--- src/rtl/shift_issue_ctrl_pkg.sv ---
// ----------------------------------------------------------------------------
// shift_pkg
//   Shared definitions for the barrel-shifter issue controller.
//   DATA_W      : operand / result width
//   AMT_W       : shift-amount width
//   shift_req_t : one queued shift request (operand, amount, fill bit)
//   REQ_W       : flattened width of shift_req_t, used to size the request FIFO
// ----------------------------------------------------------------------------
package shift_pkg;

  localparam int DATA_W = 32;
  localparam int AMT_W  = 5;

  typedef struct packed {
    logic [DATA_W-1:0] data;
    logic [AMT_W-1:0]  amount;
    logic              shift_in;
  } shift_req_t;

  localparam int REQ_W = $bits(shift_req_t);

endpackage

--- src/rtl/shift_issue_ctrl_sync_fifo.sv ---
// ----------------------------------------------------------------------------
// sync_fifo
//   Single-clock FIFO with occupancy count. Push and pop may occur in the
//   same cycle, including when the FIFO is full (the pop frees the slot the
//   push lands in). A push into a full FIFO without a pop is ignored; a pop
//   from an empty FIFO is ignored.
// Ports:
//   clk, rst   : clock, asynchronous active-high reset
//   push       : write push_data this cycle
//   push_data  : data to write
//   pop        : remove the head this cycle
//   pop_data   : current head (registered storage, no path from push/pop)
//   count      : number of stored entries
// ----------------------------------------------------------------------------
module sync_fifo #(
  parameter int WIDTH = 32,
  parameter int DEPTH = 4
) (
  input  logic                       clk,
  input  logic                       rst,
  input  logic                       push,
  input  logic [WIDTH-1:0]           push_data,
  input  logic                       pop,
  output logic [WIDTH-1:0]           pop_data,
  output logic [$clog2(DEPTH+1)-1:0] count
);

  localparam int PTR_W = $clog2(DEPTH);
  localparam int CNT_W = $clog2(DEPTH + 1);

  logic [WIDTH-1:0] mem_q [DEPTH];
  logic [WIDTH-1:0] mem_d [DEPTH];
  logic [PTR_W-1:0] wr_ptr_q, wr_ptr_d;
  logic [PTR_W-1:0] rd_ptr_q, rd_ptr_d;
  logic [CNT_W-1:0] count_q, count_d;
  logic             empty, full, do_push, do_pop;

  assign empty    = (count_q == '0);
  assign full     = (count_q == CNT_W'(DEPTH));
  assign do_pop   = pop && !empty;
  // When full, a simultaneous pop makes room for the push.
  assign do_push  = push && (!full || do_pop);
  assign pop_data = mem_q[rd_ptr_q];
  assign count    = count_q;

  always_comb begin
    mem_d    = mem_q;
    wr_ptr_d = wr_ptr_q;
    rd_ptr_d = rd_ptr_q;
    count_d  = count_q;
    if (do_push) begin
      mem_d[wr_ptr_q] = push_data;
      wr_ptr_d        = wr_ptr_q + PTR_W'(1);
    end
    if (do_pop) begin
      rd_ptr_d = rd_ptr_q + PTR_W'(1);
    end
    case ({do_push, do_pop})
      2'b10:   count_d = count_q + CNT_W'(1);
      2'b01:   count_d = count_q - CNT_W'(1);
      default: count_d = count_q;
    endcase
  end

  // Storage is cleared on reset so the head output reads 0 while idle.
  always_ff @(posedge clk or posedge rst) begin
    if (rst) begin
      for (int i = 0; i < DEPTH; i++) begin
        mem_q[i] <= '0;
      end
      wr_ptr_q <= '0;
      rd_ptr_q <= '0;
      count_q  <= '0;
    end else begin
      mem_q    <= mem_d;
      wr_ptr_q <= wr_ptr_d;
      rd_ptr_q <= rd_ptr_d;
      count_q  <= count_d;
    end
  end

endmodule

--- src/rtl/shift_issue_ctrl.sv ---
// ----------------------------------------------------------------------------
// shift_issue_ctrl
//   Request buffer and issue controller in front of a non-stallable pipelined
//   barrel shifter. Requests are queued, issued one per cycle onto the Sh*
//   registers, tracked by a shadow valid pipeline of LATENCY bits, and the
//   matching ShOut values are captured in order into a result FIFO.
//
//   Handshakes (both sides): a transfer happens on a rising Clock edge where
//   valid && ready are both high. Valid, once raised, is held with stable data
//   until the transfer. ReqReady, ResValid and ResData come from registered
//   state only; neither ready nor valid depends combinationally on the other
//   side's signal.
//
//   Credit rule: a request issues only while res_count + InFlight < RES_DEPTH,
//   so every operation in the shifter has a guaranteed result FIFO slot. The
//   same-cycle result pop is deliberately ignored to keep the check short.
// Ports:
//   Clock, Reset          : clock, asynchronous active-high reset
//   ReqValid/ReqReady     : request handshake
//   ReqData/ReqAmount/ReqShiftIn : operand, left-shift amount, fill bit
//   ShIn/ShAmount/ShShiftIn      : registered operands to the shifter
//   ShOut                 : shifter result, valid when the shadow tail is set
//   ResValid/ResReady     : result handshake
//   ResData               : head of the result FIFO
//   InFlight              : operations currently inside the shifter
//   Busy                  : any FIFO non-empty or InFlight != 0
// ----------------------------------------------------------------------------
module shift_issue_ctrl
  import shift_pkg::*;
#(
  parameter int LATENCY   = 5,
  parameter int REQ_DEPTH = 4,
  parameter int RES_DEPTH = 8
) (
  input  logic                           Clock,
  input  logic                           Reset,
  input  logic                           ReqValid,
  output logic                           ReqReady,
  input  logic [DATA_W-1:0]              ReqData,
  input  logic [AMT_W-1:0]               ReqAmount,
  input  logic                           ReqShiftIn,
  output logic [DATA_W-1:0]              ShIn,
  output logic [AMT_W-1:0]               ShAmount,
  output logic                           ShShiftIn,
  input  logic [DATA_W-1:0]              ShOut,
  output logic                           ResValid,
  input  logic                           ResReady,
  output logic [DATA_W-1:0]              ResData,
  output logic [$clog2(LATENCY+1)-1:0]   InFlight,
  output logic                           Busy
);

  localparam int IF_W  = $clog2(LATENCY + 1);
  localparam int RQC_W = $clog2(REQ_DEPTH + 1);
  localparam int RSC_W = $clog2(RES_DEPTH + 1);
  localparam int CR_W  = $clog2(RES_DEPTH + LATENCY + 1);

  // Request side
  shift_req_t       req_push_data;
  shift_req_t       req_head;
  logic [RQC_W-1:0] req_count;
  logic             req_push, req_empty, req_full;

  // Result side
  logic [RSC_W-1:0] res_count;
  logic             res_push, res_pop, res_empty;

  // Issue / tracking state
  logic               ready_q, ready_d;
  logic [DATA_W-1:0]  sh_in_q, sh_in_d;
  logic [AMT_W-1:0]   sh_amount_q, sh_amount_d;
  logic               sh_shift_in_q, sh_shift_in_d;
  logic [LATENCY-1:0] shadow_q, shadow_d;
  logic [IF_W-1:0]    in_flight_q, in_flight_d;
  logic [CR_W-1:0]    credit_used;
  logic               issue;

  // ready_q holds ReqReady low through reset and for the edge that ends it.
  assign req_full  = (req_count == RQC_W'(REQ_DEPTH));
  assign req_empty = (req_count == '0);
  assign ReqReady  = ready_q && !req_full;
  assign req_push  = ReqValid && ReqReady;

  assign req_push_data.data     = ReqData;
  assign req_push_data.amount   = ReqAmount;
  assign req_push_data.shift_in = ReqShiftIn;

  // The tail of the shadow pipeline lines up with a valid ShOut.
  assign res_push  = shadow_q[LATENCY-1];
  assign res_empty = (res_count == '0);
  assign ResValid  = !res_empty;
  assign res_pop   = ResValid && ResReady;

  assign ShIn      = sh_in_q;
  assign ShAmount  = sh_amount_q;
  assign ShShiftIn = sh_shift_in_q;
  assign InFlight  = in_flight_q;
  assign Busy      = !req_empty || !res_empty || (in_flight_q != '0);

  sync_fifo #(
    .WIDTH (REQ_W),
    .DEPTH (REQ_DEPTH)
  ) u_req_fifo (
    .clk       (Clock),
    .rst       (Reset),
    .push      (req_push),
    .push_data (req_push_data),
    .pop       (issue),
    .pop_data  (req_head),
    .count     (req_count)
  );

  sync_fifo #(
    .WIDTH (DATA_W),
    .DEPTH (RES_DEPTH)
  ) u_res_fifo (
    .clk       (Clock),
    .rst       (Reset),
    .push      (res_push),
    .push_data (ShOut),
    .pop       (res_pop),
    .pop_data  (ResData),
    .count     (res_count)
  );

  always_comb begin
    ready_d       = 1'b1;
    sh_in_d       = sh_in_q;
    sh_amount_d   = sh_amount_q;
    sh_shift_in_d = sh_shift_in_q;
    in_flight_d   = in_flight_q;

    credit_used = CR_W'(res_count) + CR_W'(in_flight_q);
    issue       = !req_empty && (credit_used < CR_W'(RES_DEPTH));

    if (issue) begin
      sh_in_d       = req_head.data;
      sh_amount_d   = req_head.amount;
      sh_shift_in_d = req_head.shift_in;
    end

    // Bit 0 marks "Sh* carries a new operation this cycle"; cleared on idle.
    shadow_d = (shadow_q << 1) | LATENCY'(issue);

    case ({issue, res_push})
      2'b10:   in_flight_d = in_flight_q + IF_W'(1);
      2'b01:   in_flight_d = in_flight_q - IF_W'(1);
      default: in_flight_d = in_flight_q;
    endcase
  end

  always_ff @(posedge Clock or posedge Reset) begin
    if (Reset) begin
      ready_q       <= 1'b0;
      sh_in_q       <= '0;
      sh_amount_q   <= '0;
      sh_shift_in_q <= 1'b0;
      shadow_q      <= '0;
      in_flight_q   <= '0;
    end else begin
      ready_q       <= ready_d;
      sh_in_q       <= sh_in_d;
      sh_amount_q   <= sh_amount_d;
      sh_shift_in_q <= sh_shift_in_d;
      shadow_q      <= shadow_d;
      in_flight_q   <= in_flight_d;
    end
  end

endmodule

--- config.mk ---
export PLATFORM = ihp-sg13g2
export DESIGN_NAME = shift_issue_ctrl
export DESIGN_NICKNAME = d
export VERILOG_FILES = /design/src/rtl/shift_issue_ctrl_pkg.sv /design/src/rtl/shift_issue_ctrl_sync_fifo.sv /design/src/rtl/shift_issue_ctrl.sv
export SDC_FILE = /design/constraint.sdc
export NUM_CORES = 1
export LEC_CHECK = 0
export ABC_AREA = 1
export BUFFER_PORTS_ARGS = -buffer_cell sg13g2_buf_2
export CAP_MARGIN = 15
export CORE_MARGIN = 18
export CORE_UTILIZATION = 50
export CTS_CLUSTER_SIZE = 7
export DETAILED_ROUTE_END_ITERATION = 7
export PLACE_DENSITY_LB_ADDON = 0.08
export SLEW_MARGIN = 15
export SYNTH_ARGS = -nofsm -noshare
export SYNTH_HDL_FRONTEND = slang
export SYNTH_SLANG_ARGS = --single-unit
--- constraint.sdc ---
create_clock -name Clock -period 9.4 [get_ports Clock]
set_clock_uncertainty 0.05 [all_clocks]
set_input_delay 1.88 -clock Clock [delete_from_list [all_inputs] [get_ports Clock]]
set_output_delay 1.88 -clock Clock [all_outputs]
set_load 0.02 [all_outputs]
Yosys cells after proc, flatten, opt, wreduce, memory -nomap -nowiden. Cells that the tools add are included.

Flip-flop bits (word level): 472. Logic and storage cells: 94. Input port bits: 74. Output and inout bits: 76.

Eq/ne operators: 8. Magnitude comparators: 7. Reductions and logical operators: 24. Mux-type cells: 15. Add/sub/neg operators: 11. Bitwise logic cells: 5.

Operators by type and width (number): bitwise mux 256 bit (1); bitwise mux 152 bit (1); two-way mux 38 bit (3); binary-select mux 32 bit (select 3 bit) (1); demux 32 bit (select 3 bit) (1); two-way mux 32 bit (3); binary-select mux 38 bit (select 2 bit) (1); demux 38 bit (select 2 bit) (1); adder 3 x 1 -> 3 bit, second input constant (4); one-hot mux 3 bit (2 select lines) (2); logical AND 1 bit (10); greater-or-equal comparator 4 bit, second input constant (2); NOT 3 -> 4 bit (2); one-hot mux 4 bit (2 select lines) (1); == test 2 x 1 -> 1 bit, second input constant (3); == test 2 bit, second input constant (3); greater-or-equal comparator 3 bit, second input constant (2); NOT 2 -> 3 bit (2); nonzero test 2 bit (3); subtractor 3 x 1 -> 3 bit, second input constant (2); OR 5 x 1 -> 5 bit (1); adder 2 x 1 -> 2 bit, second input constant (2); adder 4 x 1 -> 4 bit, second input constant (1); adder 4 x 3 -> 4 bit (1); other kinds (11) (17).

Logic depth before layout (Yosys ltp). Gate-level depths: netlist of the first run.

Depth in word-level cells: 8. Depth in mapped cells: 13.

Cells and area by module. From an unflattened synthesis of the first run, not the netlist that was laid out.

Cells, all modules: 2186. Area total of the unflattened synthesis: 39442.6 um2.

By module, submodules not included: sync_fifo at u_res_fifo (sequential area each 13031.0 um2, cells an instance 1259, area each 22626.3 um2, instances 1); sync_fifo at u_req_fifo (sequential area each 7789.2 um2, cells an instance 789, area each 13258.2 um2, instances 1); shift_issue_ctrl (sequential area each 2302.5 um2, cells an instance 138, area each 3558.0 um2, instances 1).

Worst setup path before layout of the first run. No wires, ideal clock.

Path kind: flip-flop to output port. Start point: register u_res_fifo.rd_ptr_q[0]. End point: output ResData[14]. Setup slack: 6.534 ns. Data arrival time: 0.936 ns. Cell stages (with the launch flop): 7. Cell sequence: dfrbpq_1 -> buf_2 -> buf_2 -> buf_2 -> mux2_1 -> a221oi_1 -> a21oi_1.

Cells in the longest elaborated chain, start to end: 4.

RTL lines: start: declaration (line shift_issue_ctrl_sync_fifo.sv:34) `logic [PTR_W-1:0] rd_ptr_q, rd_ptr_d;`; start signal: assignment (line shift_issue_ctrl_sync_fifo.sv:77) `rd_ptr_q <= rd_ptr_d;`; NOT 3 -> 4 bit (not written as such) (line shift_issue_ctrl_sync_fifo.sv:43) `assign pop_data = mem_q[rd_ptr_q];`; binary-select mux 32 bit (select 3 bit) (line shift_issue_ctrl_sync_fifo.sv:43); two-way mux 32 bit (not written as such) (2 in a row) (line shift_issue_ctrl_sync_fifo.sv:43); end: declaration (line shift_issue_ctrl.sv:48) `output logic [DATA_W-1:0] ResData,`.

No other way between the ends. The select of a mux whose other input is x is not followed.

Worst setup path after layout of the first run.
Start point: register u_res_fifo.rd_ptr_q[0]. End point: output ResData[11].

The elaborated chain is that of the path after synthesis.

==> results of run 1 <==
routing by layer:
metal / part of all wire [%] / vias to the layer above / GRT usage [%]
Metal1: - / 8524 / -
Metal5: 0.085 / - / 0
Metal2: 53 / 7888 / 23.1
Metal3: 45 / 221 / 15.6
Metal4: 1.8 / 5 / 0.0707
where the power goes:
group          switching (W)  internal (W)
sequential          0.000322       0.00404
combinational        0.00137      0.000911
clock               0.000661       0.00150
area by class of cell:
cell class	instances	area (µm²)	area share [%]
Clock buffer	97	4400	9.78
Tie cell	1	7.26	0.0161
Inverter	158	914	2.03
Timing Repair Buffer	442	3480	7.73
Multi-Input combinational cell	1405	13000	29.0
Sequential cell	472	23100	51.4
Clock inverter	1	10.9	0.0242
logic make-up (layout without fill, tap and decap cells):
group / count (synthesis) / in the layout
AO/OA/AOI/OAI: 727 / 727
XOR/XNOR: 14 / 14
buffers and inverters: 331 / 698
flip-flops: 472 / 472
multiplexers: 65 / 65
other: 1 / 1
AND/OR/NAND/NOR: 599 / 599
layout by cell type, fill, tap and decap left out, types with 6 or more instances in the layout:
cell type and n:
a21o_1 11, mux2_1 65, nor2b_1 6, a21oi_1 78
xnor2_1 12, buf_16 97, nand3_1 29, nand2_1 422
nand2b_1 36, a221oi_1 46, buf_2 149, nand2_2 38
inv_1 149, buf_1 293, dfrbpq_1 472, nor2_2 9
nor2_1 50, o21ai_1 550, a22oi_1 40
worst max-delay path, stage by stage, from the launching register on:
cell and delay (ps):
dfrbpq_1 220, buf_1 130, buf_1 190, nor2_1 200, buf_1 190, buf_1 170, buf_1 230, buf_1 210
a221oi_1 120, a22oi_1 110, buf_2 130
path summary, 6_finish.rpt:
check,from,endpoint,slack (ps),cells past startpoint
worst max-delay path,u_res_fifo.rd_ptr_q[0]$_DFFE_PP0P_,ResData[11],5240,10
worst min-delay path,shadow_q[3]$_DFF_PP0_,shadow_q[4]$_DFF_PP0_,130,0
worst max register to register,u_res_fifo.count[1]$_DFFE_PP0P_,ShIn[27]$_DFFE_PP0P_,7290,11
worst min register to register,shadow_q[3]$_DFF_PP0_,shadow_q[4]$_DFF_PP0_,130,0
max in group asynchronous,Reset,u_res_fifo.mem_q[24]$_DFFE_PP0P_,5780,10
min in group asynchronous,Reset,u_req_fifo.mem_q[120]$_DFFE_PP0P_,1770,2
through the flow:
step	hold slack (ps)	cell area [µm²]	total power, W	util, %
after global placement	135	40600	0.00661	51.1
final	135	45000	0.00880	56.7
after detailed placement	135	40600	0.00666	51.1
after floorplan	134	40300	0.00620	-
after global routing	141	45000	0.00924	56.7
after CTS	137	45000	0.00884	56.7
registers in the layout, summed over array words and instances (netlist names), 3 cells and up:
| name | flops |
|---|---|
| u_res_fifo.rd_ptr_q | 3 |
| ShIn | 32 |
| u_res_fifo.mem_q | 256 |
| InFlight | 3 |
| u_res_fifo.count | 4 |
| ShAmount | 5 |
| u_req_fifo.mem_q | 152 |
| u_res_fifo.wr_ptr_q | 3 |
| u_req_fifo.count | 3 |
| shadow_q | 5 |
==> results.txt, run 1 <==
- The number of pins exceeding their max-slew limit in the final report came to 0.
* Detailed-route via count: 16.6k
* Count of maximum capacitance violations: 0
- The critical path is of the register to output port type.
- Kind of start point of the critical path: register
- The max-fanout violation count is 1.
- Final setup margin: 5240 ps
* Power density over cell area: 196 nW/µm²
* Arrival time of the worst setup path: 2230 ps
* Routed length on Metal4: 1.37 mm
* Number of design rule violations left after detail routing: 0
- In the routed layout, each cell is associated on average with a via count of 6.46.
- Clock insertion delay at the later pin of the skew report: 320 ps
- Final Net Count: 2,639
* Clock tree from TritonCTS: done
- Detailed placement ended at an HPWL of 55.3 mm.
- The repair_antennas step left the layout with diodes totalling 0.
- The worst-case IR drop observed on VDD is 5130 µV.
* Global-route wire length before repair: 117 mm
- Entering global routing, the biggest net connects 17 pins.
* Number of gates resized after cts: 0
- Number of buffers inserted to repair setup after CTS: 0
- After routing, the total negative slack on setup checks comes to 0 ps.
* Buffer type at the clock tree root: buf_16
* Die ar.: 102,000 µm²
* Synthesized area per cell: 18.3 µm²
- Yosys top cell area share: 57.3%
* Complex-gate fraction of the synthesized area: 17.3%
- Dividing the final minimum period by the clock period gives 44.3%.
- Synthesis produced a netlist whose cell count is 2,209.
- The die is 320 µm wide.
* Instance count after placement with tap cells included: 2,478
* Die height: 320 µm
- Length of routed wiring on Metal2: 39.9 mm
- Filler cells: 4,229
- The cell area that synthesis handed to floorplanning was 40,300 µm².
- Violated checks: fanout limit
* Htree depth: 4
- Wire length per cell after detailed routing: 29.2 µm
- The share of the Yosys chip area taken by registers is 57.3%.
- Run status: finished, violations left
* Kind of end point of the critical path: output port
* Predominant post-synthesis flop cell: dfrbpq_1
- For this design, the CTS-stage hold fixing added 0 buffers.
* Cell variety after synth: 33
- Layout overhead on the synthesized area: 11.5%
- Simple logic cell fraction of the synthesized area: 11.6%
* Crit-path max FO: 8
* Row count: 74
* Total number of tap cells: 0
* LEAKAGE: 2450 nW
- The congestion estimate from routability-driven global placement came to 0.495.
* Post-route ant nets: 0
* Effective utilization at floorplan: 50.8%
* Peak clock frequency supported by timing: 240 MHz
- Before CTS, the worst setup slack after placement is 5420 ps.
* Worst slew margin relative to its limit: 86.2%
* Via count of the first global-routing pass: 17.4k
- In this run the worst hold path is classified as register to register.
- For this design the top-level I/O count stands at 150.
- Worst-margin pin slew: 345 ps
* Clock buffer depth: 3
- Yosys reg bits: 472
- The finished layout holds 2,576 standard cells, fillers aside.
* Most area-consuming cells after synthesis: dfrbpq_1 (57%), o21ai_1 (12%), nand2_1 (7.6%)
* Post-synthesis mux area share: 2.92%
- Commonest cells post-synth: o21ai_1 (550), dfrbpq_1 (472), nand2_1 (422)
- After clock tree synthesis, the clock-pin slew on the worst setup and hold paths is 20 ps.
- Length of routed Metal3 wiring: 33.8 mm
* Number of port buffers: 149
- The clock net in this run drives a total of 472 sinks.
* Starting DRC count in detailed routing: 808
- Fin. Hold Viols: 0
- The pre-antenna-repair detailed-routing pass consisted of 5 iterations.
- Setup repair after global routing left no endpoint under its margin.
- The initial antenna violation count is 0.
- Setup violations remaining at the end of the flow were counted as 0.
- Core ar.: 79,400 µm²
- Final critical path time including I/O delays and setup: 4160 ps
- Crit path required time: 7470 ps
* Post-synthesis share of cell area spent on xor and xnor gates: 0.504%
* CTS Buf Count: 85
- The routed design has 75.1 mm of wire.
- For this run the aggregate overflow at the end of global routing stands at 0.
- Largest family of logic cells by synthesized area: compound AO/OA/AOI/OAI gates
- Net count after synthesis: 2,283
- In the final layout, the share of cells above drive strength 1 is 12.0%.
* Most frequent cell after synthesis: o21ai_1
- Dominant cell type by area after synthesis: dfrbpq_1
- Global routing used 9.51% of the available tracks across all layers.
* Ys Warns: 1
Note: power is estimated with default switching activity, not from simulation.
==> run 2, diff against run 1 <==
==> constraint.sdc (replaced) <==
create_clock -name Clock -period 3.78 [get_ports Clock]
set_clock_uncertainty 0.05 [all_clocks]
set_input_delay 0.756 -clock Clock [delete_from_list [all_inputs] [get_ports Clock]]
set_output_delay 0.756 -clock Clock [all_outputs]
set_load 0.02 [all_outputs]
==> run 2 against run 1 <==
Compared with the run above:
- the flow still finishes with violations (fanout limit)
- sequential power is 150% higher
- flip-flop and latch count stayed put
- core utilization barely moved
- via count rose by 0.64%
- setup slack worse by 4200 ps
- cell count about the same
- hold slack gained 5.8 ps
- global-route usage is 0.11 points lower
- wire length fell by 1.2%
- total power is 150% higher
- largest power group unchanged
==> results.txt, run 2 (synthesized netlist as in run 1, its figures left out) <==
- The maximum fanout count along the critical path is 8 (unchanged).
* Run status: finished, violations left (unchanged)
* Crit path launch: u_res_fifo.rd_ptr_q[1]$_DFFE_PP0P_ (was u_res_fifo.rd_ptr_q[0]$_DFFE_PP0P_)
- The number of max-cap violations came to 0 (unchanged).
- # hold bufs at CTS: 0 (unchanged)
- The clock tree from TritonCTS is done (unchanged).
- The number of gates given a new drive strength after cts was 0 (unchanged).
- The power per cell area is 485 nW/µm² (was 196 nW/µm²).
- HPWL Detailed: 54.9 mm (was 55.3 mm)
* Drt total wl: 74.2 mm (was 75.1 mm)
* Buffer type at the clock tree root: buf_16 (unchanged)
- Effective utilization at floorplan: 50.8% (unchanged)
* Number of antenna violations at the first check in global routing: 0 (unchanged)
- The area of the placeable core was 79,400 µm² (unchanged).
* Final setup margin: 992 ps (was 5240 ps)
* Total congestion overflow: 0 (unchanged)
* Detailed-route via count: 16.7k (was 16.6k)
- Post-route ant nets: 0 (unchanged)
* Via count of the first global-routing pass: 17.4k (about the same)
- The site row count was 74 (unchanged).
* Starting DRC count in detailed routing: 719 (was 808)
- The number of buffers created by CTS was 85 (unchanged).
* Clock buffer depth: 3 (unchanged)
* Peak ir drop on the vdd network: 23,800 µV (was 5130 µV)
- The layout net count came to 2,641 (was 2,639).
- The transition time of the tightest slew-check pin is 390 ps (was 345 ps).
- The final-layout setup total negative slack is 0 ps (unchanged).
- Pin count of the biggest net entering global routing: 17 (unchanged)
- CP Capture Point: ResData[21] (was ResData[11])
- Worst slack, placed: 1330 ps (was 5420 ps)
* Most common cell after layout, fill and taps aside: o21ai_1 (unchanged)
- Utilization after layout: 56.7% (about the same)
- The minimum setup slack among reg-to-reg paths is 1900 ps (was 7290 ps).
- Kind of start point of the critical path: register (unchanged)
- Number of design rule violations left after detail routing: 0 (unchanged)
- Total number of tap cells: 0 (unchanged)
- The max-fanout violation count is 1 (unchanged).
* Launch instance of the worst register-to-register path: u_req_fifo.count[0]$_DFFE_PP0P_ (was u_res_fifo.count[1]$_DFFE_PP0P_)
- The average wire per standard cell was 28.8 µm (was 29.2 µm).
* Share of layout cells above drive strength 1: 12.2% (was 12.0%)
- The length in cells of the worst reg-to-reg path was 12 (was 11).
* Aggregate global-route resource usage: 9.40% (was 9.51%)
- Layout overhead on the synthesized area: 11.6% (was 11.5%)
- Kind of end point of the critical path: output port (unchanged)
* Number of port buffers: 149 (unchanged)
- Htree depth: 4 (unchanged)
* Weighted congestion reported at the end of routability-driven placement: 0.494 (was 0.495)
- RSZ-0062 raised after global routing: no (unchanged).
- Crit path required time: 2970 ps (was 7470 ps)
- Number of search-and-repair iterations in the first detailed-routing pass: 5 (unchanged)
- The destination of the worst register-to-register timing path was u_req_fifo.mem_q[43]$_DFFE_PP0P_ (was ShIn[27]$_DFFE_PP0P_).
* Clock insertion delay at the later pin of the skew report: 320 ps (about the same)
* Filler cells: 4,237 (was 4,229)
- Clock Sink Count: 472 (unchanged)
- The via-per-instance ratio is 6.50 (was 6.46).
- The die area was 102,000 µm² (unchanged).
* Fin. Hold Viols: 0 (unchanged)
* Worst hold start: shadow_q[3]$_DFF_PP0_ (unchanged)
* Final critical path time including I/O delays and setup: 2790 ps
- Tightest hold margin: 141 ps (was 135 ps)
- The leakage power figure is 2450 nW (about the same).
* Hold Path Class: register to register (unchanged)
* Crit Path Class: register to output port (unchanged)
* Boundary Pins: 150 (unchanged)
- The die boundary height was 320 µm (unchanged).
- The number of pins exceeding their max-slew limit in the final report is 0 (unchanged).
- Derived from the worst setup path, the maximum achievable clock frequency is 359 MHz.
* Overall power: 0.0218 W (was 0.00880 W)
- The setup violation total in the final timing report was 0 (unchanged).
- Multi-input gate area in the final layout: 13,000 µm² (unchanged)
- The final critical path takes up 73.8% of the cycle.
- Arrival time of the worst setup path: 1980 ps (was 2230 ps)
- The global-route wire length before repair came to 117 mm (about the same).
- Top library cells by usage in the layout, fill and taps aside: o21ai_1 (550), dfrbpq_1 (472), nand2_1 (422) (unchanged)
* Die Wd: 320 µm (unchanged)
* Antenna diode count: 0 (unchanged)
- The flip-flop count of the largest register after layout is 256 (unchanged).
* Area of all sequential standard cells: 23,100 µm² (unchanged)
* Violated checks: fanout limit (unchanged)
* Worst slew margin relative to its limit: 84.4% (was 86.2%)
* CTS clock-pin slew for the worst setup and hold paths: 20 ps (about the same)
* Number of buffers inserted to repair setup after CTS: 0 (unchanged)
- The register with the most flip-flops was u_res_fifo.mem_q (unchanged).
## run 2: changes by cell type in the layout (fill, tap and decap cells not counted)
cell / previous run / this run
inv_2: 5 / 4
buf_2: 149 / 155
inv_4: 4 / 5
buf_1: 293 / 289
## run 2: worst min-delay path by stage
stage | cells after the start | to
floorplan | 0 | shadow_q[1]$_DFF_PP0_
global placement | 0 | shadow_q[1]$_DFF_PP0_
detailed placement | 0 | shadow_q[4]$_DFF_PP0_
CTS | 0 | shadow_q[4]$_DFF_PP0_
global route | 0 | shadow_q[3]$_DFF_PP0_
finish | 0 | shadow_q[4]$_DFF_PP0_
## run 2: through the flow
stage	area, µm²	instances
3_3_place_gp	40600	2480
6_report	45000	2578
4_1_cts	45000	2578
3_5_place_dp	40600	2480
5_1_grt	45000	2578
2_1_floorplan	40300	2209
## run 2: cell type report
cell class              count  share of cell area (%)
tie cells                   1                  0.0161
clock buffers              97                    9.78
inverters                 158                    2.04
multi-input cells        1405                    29.0
flip-flops and latches    472                    51.4
repair buffers            444                    7.79
clock inverters             1                  0.0242
## run 2: metal layers
layer	routed length, µm	share of wire (%)	vias to the layer above	track usage [%]
Metal5	0	0	-	0
Metal4	1440	1.9	0	0.183
Metal3	32900	44	235	15.1
Metal2	39900	54	7963	23.1
Metal1	-	-	8547	-
## run 2: where the power goes
group	switching, W	total, W	internal (W)
clock network	0.00163	0.00535	0.00372
logic	0.00338	0.00564	0.00227
registers	0.000805	0.0108	0.0100
total	0.00581	0.0218	0.0160
## run 2: critical path: stages, from the launching register on
cell	delay (ps)
dfrbpq_1	200
inv_1	130
nor2_1	220
buf_1	260
buf_1	260
buf_1	220
a221oi_1	120
a22oi_1	120
buf_2	130
==> run 3, diff against run 2 <==
==> constraint.sdc (replaced) <==
create_clock -name Clock -period 2.7 [get_ports Clock]
set_clock_uncertainty 0.05 [all_clocks]
set_input_delay 0.54 -clock Clock [delete_from_list [all_inputs] [get_ports Clock]]
set_output_delay 0.54 -clock Clock [all_outputs]
set_load 0.02 [all_outputs]
==> run 3 against run 2 <==
Compared with the run above:
- the flow still finishes with violations (fanout limit)
- non-clock buffer count increased by 21
- flip-flop and latch count unchanged
- sequential power increased by 41%
- critical path depth increased by 2
- clock-buffer cell count unchanged
- register-to-register slack got worse by 980 ps
- total power increased by 41%
- critical path type unchanged
- critical endpoint is now ResData[13]
==> results.txt, run 3 (synthesized netlist as in run 1, its figures left out) <==
- Final worst path period share: 91.0%
* Post-route ant nets: 0 (unchanged)
- The launching point of the worst reg2reg path is u_res_fifo.count[1]$_DFFE_PP0P_ (was u_req_fifo.count[0]$_DFFE_PP0P_).
- Routed length on Metal4: 965 µm (was 1.44 mm)
* Final critical path time including I/O delays and setup: 2460 ps
- Total congestion overflow: 0 (unchanged)
- Boundary Pins: 150 (unchanged)
- Die height: 320 µm (unchanged)
* Number of flip-flops in the largest register: 256 (unchanged)
- The kind of capture point of the worst setup path was an output port (unchanged).
- RSZ-0062 raised after global routing: no (unchanged).
- The share of cells above drive strength 1 came to 13.0% (was 12.2%).
- Worst R2R Path Depth: 8 (was 12)
- Worst-path cell chain: inv_1 -> buf_2 -> buf_1 -> buf_1 -> buf_1 -> o21ai_1 -> a21oi_1 -> a221oi_1 -> a22oi_1 -> buf_2 (was inv_1 -> nor2_1 -> buf_1 -> buf_1 -> buf_1 -> a221oi_1 -> a22oi_1 -> buf_2).
- The DRC violation count after routing is 0 (unchanged).
- Kind of start point of the critical path: register (unchanged)
- The number of buffers created by CTS is 85 (unchanged).
* Bufs and invs on worst path: 6 (was 5)
- Count of maximum capacitance violations: 0 (unchanged)
- Starting DRC count in detailed routing: 914 (was 719)
- The number of endpoints with negative hold slack in the final report came to 0 (unchanged).
* Htree depth: 4 (unchanged)
- The Metal2 global-route usage came to 22.9% (was 23.1%).
* # hold bufs at CTS: 0 (unchanged)
- The die area is 102,000 µm² (unchanged).
- The average wire per standard cell came to 29.1 µm (was 28.8 µm).
- The layout net count was 2,662 (was 2,641).
- Core ar.: 79,400 µm² (unchanged)
- Total stage count of the critical path: 10 (was 8)
* Pin count of the biggest net entering global routing: 17 (unchanged)
- Crit path launch: u_res_fifo.rd_ptr_q[1]$_DFFE_PP0P_ (unchanged)
- Global-route wire length before repair: 118 mm (was 117 mm)
- The required time at the worst-slack endpoint was 2110 ps (was 2970 ps).
- The leakage power figure is 2440 nW (was 2450 nW).
- Detailed-route via count: 16.6k (was 16.7k)
- The maximum fanout count along the critical path was 8 (unchanged).
- CTS clock-pin slew for the worst setup and hold paths: 20 ps (about the same)
- Aggregate global-route resource usage: 9.55% (was 9.40%)
- The maximum cell stage delay along the critical path is 210 ps (was 260 ps).
- The cell repeated most along the worst path is buf_1 (unchanged).
- Timing would allow up to 407 MHz.
- Dpl cell area: 40,800 µm² (was 40,600 µm²)
- Number of slew-limit violations in the final report: 0 (unchanged)
* Top library cells by usage in the layout, fill and taps aside: o21ai_1 (550), dfrbpq_1 (472), nand2_1 (422) (unchanged)
- Drt total wl: 75.7 mm (was 74.2 mm)
- The top cell family by delay on the critical path is buffers and inverters (unchanged).
- The clock latency on the worst-skew pair came to 320 ps (about the same).
- The Metal3 usage came to 15.9% (was 15.1%).
- Violated checks: fanout limit (unchanged)
- Design area: 45,200 µm² (was 45,000 µm²)
* Worst hold start: shadow_q[3]$_DFF_PP0_ (unchanged)
* Power density over cell area: 679 nW/µm² (was 485 nW/µm²)
- The clock root buffer master is buf_16 (unchanged).
* Clock buffer depth: 3 (unchanged)
- The leading cell type in the layout, fill and taps excluded was o21ai_1 (unchanged).
- The length of the first detailed-routing pass in iterations is 5 (unchanged).
- The clock sink total was 472 (unchanged).
* Worst-margin pin slew: 495 ps (was 390 ps)
- The site row count came to 74 (unchanged).
* Via count of the first global-routing pass: 17.4k (about the same)
- Final sum of negative setup slack: 0 ps (unchanged)
- Crit Path Class: register to output port (unchanged)
- Layout overhead on the synthesized area: 12.2% (was 11.6%)
- The die outline width is 320 µm (unchanged).
* Tightest hold margin: 141 ps (about the same)
- Number of setup violations in the final report: 0 (unchanged)
* Largest reg by FF count: u_res_fifo.mem_q (unchanged)
- The max-fanout violation count came to 1 (unchanged).
- Utilization after layout: 57.0% (was 56.7%)
- The number of well taps was 0 (unchanged).
- Run status: finished, violations left (unchanged).
- Routed vias/inst: 6.40 (was 6.50)
- The path category of the worst min-delay check was register to register (unchanged).
- The half-perimeter wire length of the detailed placement result came to 56.0 mm (was 54.9 mm).
* Arrival time of the worst setup path: 1870 ps (was 1980 ps)
- The critical path endpoint was ResData[13] (was ResData[21]).
- The detailed-routing wirelength on Metal2 was 40.1 mm (was 39.9 mm).
- Length of routed Metal3 wiring: 34.6 mm (was 32.9 mm)
- Filler cells: 4,220 (was 4,237)
- The peak supply drop was 10,700 µV (was 23,800 µV).
- The headroom to the max-slew limit is 80.3% (was 84.4%).
- The port buffer count came to 149 (unchanged).
* Worst reg2reg path endpoint: ShIn[1]$_DFFE_PP0P_ (was u_req_fifo.mem_q[43]$_DFFE_PP0P_)
- The minimum setup slack among reg-to-reg paths is 920 ps (was 1900 ps).
- Effective utilization at floorplan: 50.8% (unchanged)
- Number of antenna violations at the first check in global routing: 0 (unchanged)
- The clock tree from TritonCTS is done (unchanged).
- The peak-usage layer in the global routing report is Metal2 (unchanged).
* Worst path slowest cell: buf_1 (unchanged)
- The Metal4 capacity usage during global routing is 0% (was 0.183%).
* Weighted congestion reported at the end of routability-driven placement: 0.498 (was 0.494)
- The number of diodes added for antenna fixing was 0 (unchanged).
## run 3: routing by layer
layer	share of wire [%]	up-vias
Metal1	-	8589
Metal3	46	183
Metal4	1.3	2
Metal5	0.015	-
Metal2	53	7868
## run 3: report_power, final
group | internal (W) | switching (W)
registers | 0.0141 | 0.00116
clock network | 0.00521 | 0.00233
logic | 0.00321 | 0.00473
## run 3: worst min-delay path by stage
stage / end / slack, ps / depth (start not counted)
2_1_floorplan: shadow_q[1]$_DFF_PP0_ / 130 / 0
3_3_place_gp: shadow_q[1]$_DFF_PP0_ / 140 / 0
3_5_place_dp: shadow_q[2]$_DFF_PP0_ / 140 / 0
4_1_cts: shadow_q[4]$_DFF_PP0_ / 140 / 0
5_1_grt: shadow_q[2]$_DFF_PP0_ / 140 / 0
6_report: shadow_q[4]$_DFF_PP0_ / 140 / 0
## run 3: timing repair
item / 4_1_cts / 5_1_grt
endpoints found under the setup margin: 0 / 3
setup buffers: 0 / 0
resized for setup: 0 / 2
## run 3: area by class of cell
type                            count  area, µm²  area share (%)
Sequential cell                   472      23100            51.1
Clock buffer                       97       4400            9.73
Timing Repair Buffer              465       3730            8.25
Inverter                          158        925            2.05
Multi-Input combinational cell   1405      13000            28.8
Clock inverter                      1       10.9          0.0241
Tie cell                            1       7.26          0.0160
## run 3: metrics by stage
stage               power (W)  std cells  setup slack [ps]
finish                 0.0307       2599               243
global route           0.0322       2599              38.4
CTS                    0.0308       2599               113
detailed placement     0.0232       2501               501
global placement       0.0230       2501               541
floorplan              0.0215       2209               863
